--- src/rtl/first_cnn_pkg.sv ---
// Shared types and sizing for the first CNN stage (conv -> maxpool -> flatten).
// Latency: n/a (package only).
// Backpressure: n/a (package only).
package first_cnn_pkg;

    localparam int CONV_W = 32;
    localparam int CONV_H = 32;
    localparam int POOL_W = CONV_W / 2;
    localparam int DATA_W = 8;

    typedef logic signed [DATA_W-1:0] pix_t;

    // Signed maximum; ties return b, which is value-identical to a.
    function automatic pix_t smax(pix_t a, pix_t b);
        return (a > b) ? a : b;
    endfunction

endpackage

--- src/rtl/first_cnn_maxpool_if.sv ---
// Pixel stream bundle between the conv stage, the pooling stage and its consumer.
// Latency: n/a (wiring only).
// Backpressure: none; the stream is strobe-qualified and cannot be stalled.
//   slave : Frame_Start, Din_Valid, Din in; Dout_Valid, Dout, Frame_Done out (pooling block)
//   master: mirror of slave (conv stage / test driver side)
interface first_cnn_maxpool_if #(
    parameter int DW = 8
);
    logic                 Frame_Start;
    logic                 Din_Valid;
    logic signed [DW-1:0] Din;
    logic                 Dout_Valid;
    logic signed [DW-1:0] Dout;
    logic                 Frame_Done;

    modport master (
        output Frame_Start, Din_Valid, Din,
        input  Dout_Valid, Dout, Frame_Done
    );

    modport slave (
        input  Frame_Start, Din_Valid, Din,
        output Dout_Valid, Dout, Frame_Done
    );
endinterface

--- src/rtl/first_cnn_pool_linebuf.sv ---
// One-row buffer of horizontal pair maxima (IMG_W/2 entries), written on even rows, read on odd rows.
// Latency: write lands at the next rising edge; read is combinational.
// Backpressure: none; storage is never reset since every entry is written before it is read.
//   clk, wr_en, wr_addr, wr_dat : single write port
//   rd_addr, rd_dat             : single combinational read port
module first_cnn_pool_linebuf #(
    parameter int DEPTH = 16,
    parameter int DW    = 8,
    parameter int AW    = (DEPTH > 1) ? $clog2(DEPTH) : 1
) (
    input  logic                 clk,
    input  logic                 wr_en,
    input  logic [AW-1:0]        wr_addr,
    input  logic signed [DW-1:0] wr_dat,
    input  logic [AW-1:0]        rd_addr,
    output logic signed [DW-1:0] rd_dat
);

    logic signed [DW-1:0] mem [DEPTH];

    always_ff @(posedge clk) begin
        if (wr_en) begin
            mem[wr_addr] <= wr_dat;
        end
    end

    assign rd_dat = mem[rd_addr];

endmodule

--- src/rtl/first_cnn_maxpool.sv ---
// Optional ReLU then 2x2 stride-2 max pooling of a raster conv map (IMG_W x IMG_H -> IMG_W/2 x IMG_H/2).
// Latency: Dout/Dout_Valid registered 1 cycle after the accepted (odd row, odd col) pixel.
// Backpressure: none; Din_Valid gaps freeze all state, output is a strobe the consumer must take.
//   clk, rst : single rising-edge clock, synchronous active-high reset
//   bus      : slave side of first_cnn_maxpool_if (Frame_Start/Din_Valid/Din in, Dout_Valid/Dout/Frame_Done out)
// DW must equal DATA_W because the compare helper works on pix_t.
module first_cnn_maxpool
    import first_cnn_pkg::*;
#(
    parameter int IMG_W   = CONV_W,
    parameter int IMG_H   = CONV_H,
    parameter int DW      = DATA_W,
    parameter int RELU_EN = 1
) (
    input logic               clk,
    input logic               rst,
    first_cnn_maxpool_if.slave bus
);

    localparam int CW       = (IMG_W > 1) ? $clog2(IMG_W) : 1;
    localparam int RW       = (IMG_H > 1) ? $clog2(IMG_H) : 1;
    localparam int LB_DEPTH = IMG_W / 2;
    localparam int AW       = (LB_DEPTH > 1) ? $clog2(LB_DEPTH) : 1;

    logic [CW-1:0]        col_q, col_d, col_cur;
    logic [RW-1:0]        row_q, row_d, row_cur;
    logic signed [DW-1:0] h_reg_q, h_reg_d;
    logic signed [DW-1:0] dout_q, dout_d;
    logic                 dout_vld_q, dout_vld_d;
    logic                 frame_done_q, frame_done_d;

    logic signed [DW-1:0] x;
    logic                 lb_wr_en;
    logic [AW-1:0]        lb_addr;
    logic signed [DW-1:0] lb_wr_dat;
    logic signed [DW-1:0] lb_rd_dat;

    first_cnn_pool_linebuf #(
        .DEPTH (LB_DEPTH),
        .DW    (DW),
        .AW    (AW)
    ) u_linebuf (
        .clk     (clk),
        .wr_en   (lb_wr_en),
        .wr_addr (lb_addr),
        .wr_dat  (lb_wr_dat),
        .rd_addr (lb_addr),
        .rd_dat  (lb_rd_dat)
    );

    always_comb begin
        // Frame_Start overrides the position for this cycle, so a pixel
        // arriving with it is treated as (0,0).
        col_cur = bus.Frame_Start ? '0 : col_q;
        row_cur = bus.Frame_Start ? '0 : row_q;

        // Sign bit test keeps the clamp a pure DW-bit signed decision.
        x = ((RELU_EN != 0) && bus.Din[DW-1]) ? '0 : bus.Din;

        lb_addr   = AW'(col_cur >> 1);
        lb_wr_dat = smax(h_reg_q, x);
        lb_wr_en  = 1'b0;

        col_d        = col_cur;
        row_d        = row_cur;
        h_reg_d      = h_reg_q;
        dout_d       = '0;
        dout_vld_d   = 1'b0;
        frame_done_d = 1'b0;

        if (bus.Din_Valid) begin
            if (col_cur == CW'(IMG_W - 1)) begin
                col_d = '0;
                row_d = (row_cur == RW'(IMG_H - 1)) ? '0 : row_cur + 1'b1;
            end else begin
                col_d = col_cur + 1'b1;
            end

            case ({row_cur[0], col_cur[0]})
                // even row: reduce each horizontal pair and park it in the line buffer
                2'b00: h_reg_d  = x;
                2'b01: lb_wr_en = 1'b1;
                // odd row: fold the parked pair max with the two new pixels
                2'b10: h_reg_d  = smax(lb_rd_dat, x);
                default: begin
                    dout_d       = smax(h_reg_q, x);
                    dout_vld_d   = 1'b1;
                    frame_done_d = (row_cur == RW'(IMG_H - 1)) &&
                                   (col_cur == CW'(IMG_W - 1));
                end
            endcase
        end
    end

    always_ff @(posedge clk) begin
        if (rst) begin
            col_q        <= '0;
            row_q        <= '0;
            h_reg_q      <= '0;
            dout_q       <= '0;
            dout_vld_q   <= 1'b0;
            frame_done_q <= 1'b0;
        end else begin
            col_q        <= col_d;
            row_q        <= row_d;
            h_reg_q      <= h_reg_d;
            dout_q       <= dout_d;
            dout_vld_q   <= dout_vld_d;
            frame_done_q <= frame_done_d;
        end
    end

    assign bus.Dout       = dout_q;
    assign bus.Dout_Valid = dout_vld_q;
    assign bus.Frame_Done = frame_done_q;

endmodule

--- src/flat_wrapper.sv ---
// flat-port wrapper written by rule: the top's interface ports become plain ports
module first_cnn_maxpool_flat import first_cnn_pkg::*;
#(
    parameter int IMG_W   = CONV_W,
    parameter int IMG_H   = CONV_H,
    parameter int DW      = DATA_W,
    parameter int RELU_EN = 1
)
  (clk, rst, bus_Frame_Start, bus_Din_Valid, bus_Din, bus_Dout_Valid, bus_Dout, bus_Frame_Done);
  first_cnn_maxpool_if #(.DW(DW)) bus_i ();
  input logic clk;
  input logic rst;
  input wire logic [$bits(bus_i.Frame_Start)-1:0] bus_Frame_Start;
  input wire logic [$bits(bus_i.Din_Valid)-1:0] bus_Din_Valid;
  input wire logic [$bits(bus_i.Din)-1:0] bus_Din;
  output wire logic [$bits(bus_i.Dout_Valid)-1:0] bus_Dout_Valid;
  output wire logic [$bits(bus_i.Dout)-1:0] bus_Dout;
  output wire logic [$bits(bus_i.Frame_Done)-1:0] bus_Frame_Done;
  assign bus_i.Frame_Start = bus_Frame_Start;
  assign bus_i.Din_Valid = bus_Din_Valid;
  assign bus_i.Din = bus_Din;
  assign bus_Dout_Valid = bus_i.Dout_Valid;
  assign bus_Dout = bus_i.Dout;
  assign bus_Frame_Done = bus_i.Frame_Done;
  first_cnn_maxpool #(.IMG_W(IMG_W), .IMG_H(IMG_H), .DW(DW), .RELU_EN(RELU_EN)) u_core (.clk(clk), .rst(rst), .bus(bus_i));
endmodule
--- config.mk ---
export PLATFORM = ihp-sg13g2
export DESIGN_NAME = first_cnn_maxpool_flat
export DESIGN_NICKNAME = d
export VERILOG_FILES = /design/src/rtl/first_cnn_pkg.sv /design/src/rtl/first_cnn_maxpool_if.sv /design/src/rtl/first_cnn_pool_linebuf.sv /design/src/rtl/first_cnn_maxpool.sv /design/src/flat_wrapper.sv
export SDC_FILE = /design/constraint.sdc
export NUM_CORES = 1
export LEC_CHECK = 0
export BUFFER_PORTS_ARGS = -buffer_cell sg13g2_buf_2
export CAP_MARGIN = 10
export CORE_MARGIN = 20
export CORE_UTILIZATION = 55
export CTS_CLUSTER_DIAMETER = 60
export DETAILED_ROUTE_END_ITERATION = 10
export GPL_TIMING_DRIVEN = 0
export MAX_ROUTING_LAYER = Metal4
export PLACE_DENSITY = 0.78
export SETUP_SLACK_MARGIN = 0.1
export SLEW_MARGIN = 10
export SYNTH_ARGS = -nofsm -noshare
export SYNTH_HDL_FRONTEND = slang
export SYNTH_SLANG_ARGS = --single-unit
export TNS_END_PERCENT = 50
--- constraint.sdc ---
create_clock -name clk -period 2 [get_ports clk]
set_clock_uncertainty 0.2 [all_clocks]
set_input_delay 0.2 -clock clk [delete_from_list [all_inputs] [get_ports clk]]
set_output_delay 0.2 -clock clk [all_outputs]
set_load 0.02 [all_outputs]
==> results of run 1 <==
per-stage QoR:
stage                     setup TNS, ns  utilization [%]  setup WS (ns)  power [µW]  std cells
after floorplan                       0                -         0.0902        4090        933
after global placement           -26.67             62.0         -0.419        4180        951
after detailed placement         -78.67             63.5          -1.18        4200       1002
after CTS                        -13.14             77.2         -0.398        7750       1119
after global routing             -32.15             80.0         -0.646        8040       1131
final                            -19.26             80.0         -0.560        7880       1131
area by class of cell:
type / count / area [µm²] / area share [%]
clock buffers: 49 / 1500 / 8.00
inverters: 20 / 138 / 0.733
repair buffers: 139 / 2530 / 13.4
flip-flops and latches: 138 / 6760 / 36.0
tie cells: 139 / 1010 / 5.37
multi-input cells: 565 / 5540 / 29.5
plain buffers: 71 / 1260 / 6.72
clock inverters: 10 / 54.4 / 0.289
layout by cell type, fill, tap and decap left out, drive strengths merged, types with 15 or more instances in the layout:
master	count
a21oi	32
a22oi	16
and2	15
buf	249
dfrbpq	138
inv	30
mux2	18
nand2	149
nand3	30
nor2	47
o21ai	144
tiehi	138
power breakdown:
part	internal [µW]	total, µW	switching, µW
clock	2380	3450	1060
sequential	3790	3810	16.6
combinational	322	623	301
total	6500	7880	1380
synth_stat cells, types with 11 or more instances:
master	number
nand2_1	148
o21ai_1	144
dfrbpq_1	138
nor2_1	44
buf_1	34
a21oi_1	32
nand3_1	30
inv_1	17
a22oi_1	16
buf_8	16
and2_1	15
a21o_1	14
nor2b_1	13
mux2_1	12
nand3b_1	12
nor3_1	12
nand2b_1	11
or2_1	11
kinds of logic (layout without fill, tap and decap cells):
kind of cell | count (synthesis) | count (layout) | synth area share, %
flip-flops | 138 | 138 | 50.5
AO/OA/AOI/OAI | 216 | 216 | 15.6
other | 2 | 139 | 0.108
buffers and inverters | 91 | 289 | 9.46
multiplexers | 22 | 22 | 3.66
XOR/XNOR | 7 | 7 | 0.759
AND/OR/NAND/NOR | 320 | 320 | 19.9
how the worst max path moves through the flow:
stage               startpoint                           to  cells after the start
3_3_place_gp   bus_Frame_Start  u_core.u_linebuf.mem[10][2]                      8
6_report       u_core.col_q[2]            u_core.h_reg_q[0]                     20
3_5_place_dp   u_core.col_q[2]            u_core.h_reg_q[1]                     18
4_1_cts        u_core.col_q[2]            u_core.h_reg_q[0]                     20
2_1_floorplan       bus_Din[7]  u_core.u_linebuf.mem[11][1]                     13
5_1_grt        u_core.col_q[2]            u_core.h_reg_q[0]                     20
timing repair:
| item | in CTS | in global routing |
|---|---|---|
| setup buffers | 48 | 12 |
| resized for setup | 132 | 80 |
| endpoints found under the hold margin | 11 | 0 |
| pin swaps | 50 | 56 |
| endpoints found under the setup margin | 131 | 128 |
| hold buffers | 10 | 0 |
worst max-delay path, delay by kind of cell (launching register included):
| kind | cells | cell delay [ns] |
|---|---|---|
| flops | 1 | 0.18 |
| compound gates | 5 | 0.77 |
| buf+inv | 10 | 0.79 |
| simple gates | 5 | 0.47 |
registers in the layout, indices dropped and copies added (netlist names):
name / count
u_core.bus.Dout: 7
u_core.h_reg_q: 7
u_core.u_linebuf.mem: 112
u_core.bus.Frame_Done: 1
u_core.col_q: 5
u_core.row_q: 5
u_core.bus.Dout_Valid: 1
per-layer routing:
metal	GRT usage, %	part of all wire, %	wire length (µm)
Metal2	29.9	47	17300
Metal3	17.7	40	15000
Metal5	-	0	0
Metal4	1.46	13	4790
==> metrics, run 1 <==
RSZ-0062 raised after global routing=yes; max_cap viols=0; fin worst setup slack=-0.560 ns; worst hold slack=0.0746 ns; Synth top area share=50.5%; CTS max path bufs=3; slowest cell delay on critical path=0.20 ns; R2R depth=20; largest net degree at the start of global routing=17; Die Wd=196 µm; Setup violations, final=109; clk sink count=138; global-route wire length before repair=50.9 mm; CP max stage cell=a221oi_1; n_taps=0; YS warnings=1; dpl cell area=14900 µm²; Power Density=419 nW/µm²; Slew @ Worst Pin=0.696 ns; WL/cell=32.8 µm; antenna-violating nets left=0; Max Slew Vio Count=0; First-pass DRT Iterations=5; Starting Density=56.9%; crit start category=flip-flop; vias=7549; via count of the first global-routing pass=6935; critical path, cell by cell=buf_8 > buf_16 > buf_16 > buf_16 > buf_16 > buf_4 > nand2_1 > nand3_1 > a221oi_1 > a21o_2 > nand2_2 > a22oi_1 > nand4_1 > o21ai_1 > buf_1 > buf_1 > buf_2 > buf_2 > and2_1 > o21ai_1; Root Buffer=buf_8; Worst Hold Path EP=u_core.h_reg_q[3]; Core Area=23500 µm²; Fin. Hold Viols=0; grt ovf=0; initial detailed-routing violation count=833; Layout Nets=1135; Yosys top cell by area=dfrbpq_1; minimum clock period=2.56 ns; Max VDD drop=0.00689 V; Distinct cells, synth=38; synth-to-layout area growth=40.4%; TritonCTS clock tree=built; failing checks=fanout limit, setup timing; crit path kind=reg2reg; max-fanout violation count=1; total track usage=16.5%; synthesized cell area=13400 µm²; crit path DAT=2.61 ns; Area contributors post-synth=dfrbpq_1 50%, o21ai_1 9.8%, nand2_1 8.0%, buf_8 2.8%, buf_16 2.7%; IO Port Bufs=18; Reg clk slew, reported paths=0.03 ns; gpl congestion=0.608; initial antenna violation count=0; Synth Flop Type=dfrbpq_1; DR vias/cell=6.67; height of the die=196 µm; Die Area=38400 µm²; diodes inserted=0; Hold Path Depth=5; CP most frequent cell=buf_16; Worst Setup End Kind=flip-flop; share of layout cells above drive strength 1=22.4%; # H-tree levels=5; Required @ worst endpoint=2.05 ns; register area share after synthesis=50.5%; TritonCTS buffer count=49; maximum net fanout on the critical path=4; Yosys reg bits=138; Worst slew margin=72.2%; row count=40; Max Clk Rate=391 MHz; later-pin clock latency in the skew report=0.37 ns; Synth Instances=796; Fill cells=796; Leak=0.496 µW; final wirelength=37.1 mm; reg-to-reg endpoint=u_core.h_reg_q[0]; fin area=18800 µm²; outcome=complete, but fails checks; r2r startpoint=u_core.col_q[2]; syn_area_per_cell=16.8 µm²; Worst Min Path Start=bus_Din[3]; estimated wirelength of the detail-placed design=22.9 mm; Ports=22; Hold Path Class=in2reg; # DRC=0; R2R setup slack=-0.56 ns; Final Cycle Share=128%
Note: power is estimated with default switching activity, not from simulation.
==> run 2: changes to the inputs <==
--- a/config.mk
+++ b/config.mk
@@ -7,7 +7,7 @@
 export LEC_CHECK = 0
 export BUFFER_PORTS_ARGS = -buffer_cell sg13g2_buf_2
 export CAP_MARGIN = 10
-export CORE_MARGIN = 20
+export CORE_MARGIN = 25
 export CORE_UTILIZATION = 55
 export CTS_CLUSTER_DIAMETER = 60
 export DETAILED_ROUTE_END_ITERATION = 10
==> constraint.sdc (replaced) <==
create_clock -name clk -period 2 [get_ports clk]
set_clock_uncertainty 0.2 [all_clocks]
set_input_delay 0.2 -clock clk [delete_from_list [all_inputs] [get_ports clk]]
set_output_delay 0.2 -clock clk [all_outputs]
set_load 0.01 [all_outputs]
==> run 2 against run 1 <==
The run still ends with fanout limit, setup timing unresolved. Maximum frequency about the same. Final cell count rose by 0.44%. Global-route usage is 1.1 points lower. Critical path depth fell by 2. Via count down 0.58%. Flip-flop and latch count is the same. Non-clock buffer count increased by 5. Worst hold slack worse by 0.013 ns. Design area fell by 0.49%. Clock power about the same. Power fell by 0.28%. Critical path type unchanged.
==> metrics, run 2 (same netlist as run 1, synthesis figures left out) <==
outcome=complete, but fails checks; failing checks=fanout limit, setup timing; IO Port Bufs=18; later-pin clock latency in the skew report=0.38 ns; Ports=22; max_cap viols=0; initial antenna violation count=0; # DRC=0; estimated wirelength of the detail-placed design=23.0 mm; Clock Power Share=43.7%; global-route wire length before repair=52.7 mm; row count=40; fin worst setup slack=-0.561 ns; dpl cell area=14900 µm²; Max Slew Vio Count=0; Starting Density=56.9%; initial detailed-routing violation count=752; minimum clock period=2.56 ns; setup TNS=-20.96 ns; Most flops, register=u_core.u_linebuf.mem; Worst slew margin=75.0%; vias=7505; height of the die=206 µm; Setup violations, final=116; Power Density=420 nW/µm²; clk sink count=138; P_sw=1360 µW; pre-CTS setup slack=-1.14 ns; n_taps=0; max-fanout violation count=1; maximum net fanout on the critical path=8; Root Buffer=buf_8; DR vias/cell=6.61; diodes inserted=0; Fin. Hold Viols=0; crit path kind=reg2reg; Leak=0.503 µW; commonest non-fill, non-tap cells in the layout=144 x o21ai_1, 139 x nand2_1, 138 x tiehi; P_int=6490 µW; Slew @ Worst Pin=0.627 ns; gpl congestion=0.641; Layout Nets=1140; fin area=18700 µm²; CTS max path bufs=3; crit start category=flip-flop; Hold Path Class=in2reg; grt ovf=0; Fill cells=795; sw frac=17.4%; combinational power share=7.8%; Die Wd=206 µm; synth-to-layout area growth=39.7%; TritonCTS buffer count=49; Die Area=42400 µm²; share of layout cells above drive strength 1=21.5%; Worst Setup End Kind=flip-flop; register area=6770 µm²; # H-tree levels=5; max reg flops=112; final core utilization=79.6%; total track usage=15.3%; Max Clk Rate=390 MHz; final wirelength=36.8 mm; Reg power frac=48.4%; TritonCTS clock tree=built; First-pass DRT Iterations=5; largest net degree at the start of global routing=17; Final Cycle Share=128%; Max VDD drop=0.0116 V; RSZ-0062 raised after global routing=yes; WL/cell=32.4 µm; commonest non-fill, non-tap cell in the layout=o21ai_1; via count of the first global-routing pass=7191; Core Area=23500 µm²; Reg clk slew, reported paths=0.02 ns; antenna-violating nets left=0; Required @ worst endpoint=2.04 ns; area of the multi-input gates=5520 µm²; crit path DAT=2.60 ns
## run 2: final cells by class
class                      count  area share [%]
buffer                        71            6.53
clock buffer                  49            8.04
clock inverter                10           0.291
inverter                      20           0.737
multi-input combinational    565            29.5
sequential                   138            36.2
tie                          139            5.39
timing repair buffer         144            13.4
## run 2: worst paths after layout
check,startpoint,to,slack (ns),cells after the start
hold / removal,bus_Din[3],u_core.h_reg_q[3],0.06,5
setup / recovery,u_core.col_q[1],u_core.h_reg_q[0],-0.56,18
hold reg to reg,u_core.u_linebuf.mem[4][6],u_core.u_linebuf.mem[4][6],0.08,2
setup reg to reg,u_core.col_q[1],u_core.h_reg_q[0],-0.56,18
## run 2: per-stage QoR
stage / total power [µW] / hold WS, ns / instances
floorplan: 4090 / 0.0604 / 933
global placement: 4180 / 0.0705 / 951
detailed placement: 4200 / 0.0758 / 1002
CTS: 7740 / 0.0425 / 1120
global route: 8020 / 0.0365 / 1136
finish: 7860 / 0.0611 / 1136
## run 2: timing repair
item	4_1_cts	5_1_grt
hold buffers	10	0
setup endpoints to repair	131	125
resized for setup	149	44
hold endpoints to repair	11	0
gates cloned	0	0
setup buffers	49	16
pin swaps	70	38
## run 2: critical path, stage by stage (launching register included)
cell      delay [ns]
dfrbpq_2        0.18
buf_8           0.08
nor2_2          0.16
buf_2           0.17
buf_2           0.17
o21ai_1         0.08
a221oi_1        0.21
a221oi_1        0.09
o21ai_1         0.12
buf_1           0.14
o21ai_1         0.09
a21oi_1         0.12
o21ai_1         0.12
buf_1           0.10
buf_1           0.06
buf_1           0.06
buf_1           0.06
and2_1          0.08
o21ai_1         0.11
## run 2: power by group through the flow
stage / registers [µW] / logic (µW) / clock network, µW
6_report: 3810 / 615 / 3440
2_1_floorplan: 3830 / 265 / 0
3_3_place_gp: 3830 / 348 / 0
3_5_place_dp: 3830 / 365 / 0
4_1_cts: 3800 / 524 / 3410
5_1_grt: 3810 / 646 / 3560
## run 2: metal layers
layer	routed length, µm	global-route usage (%)
Metal2	17000	27.4
Metal4	4940	1.75
Metal5	0	-
Metal3	14900	16.6
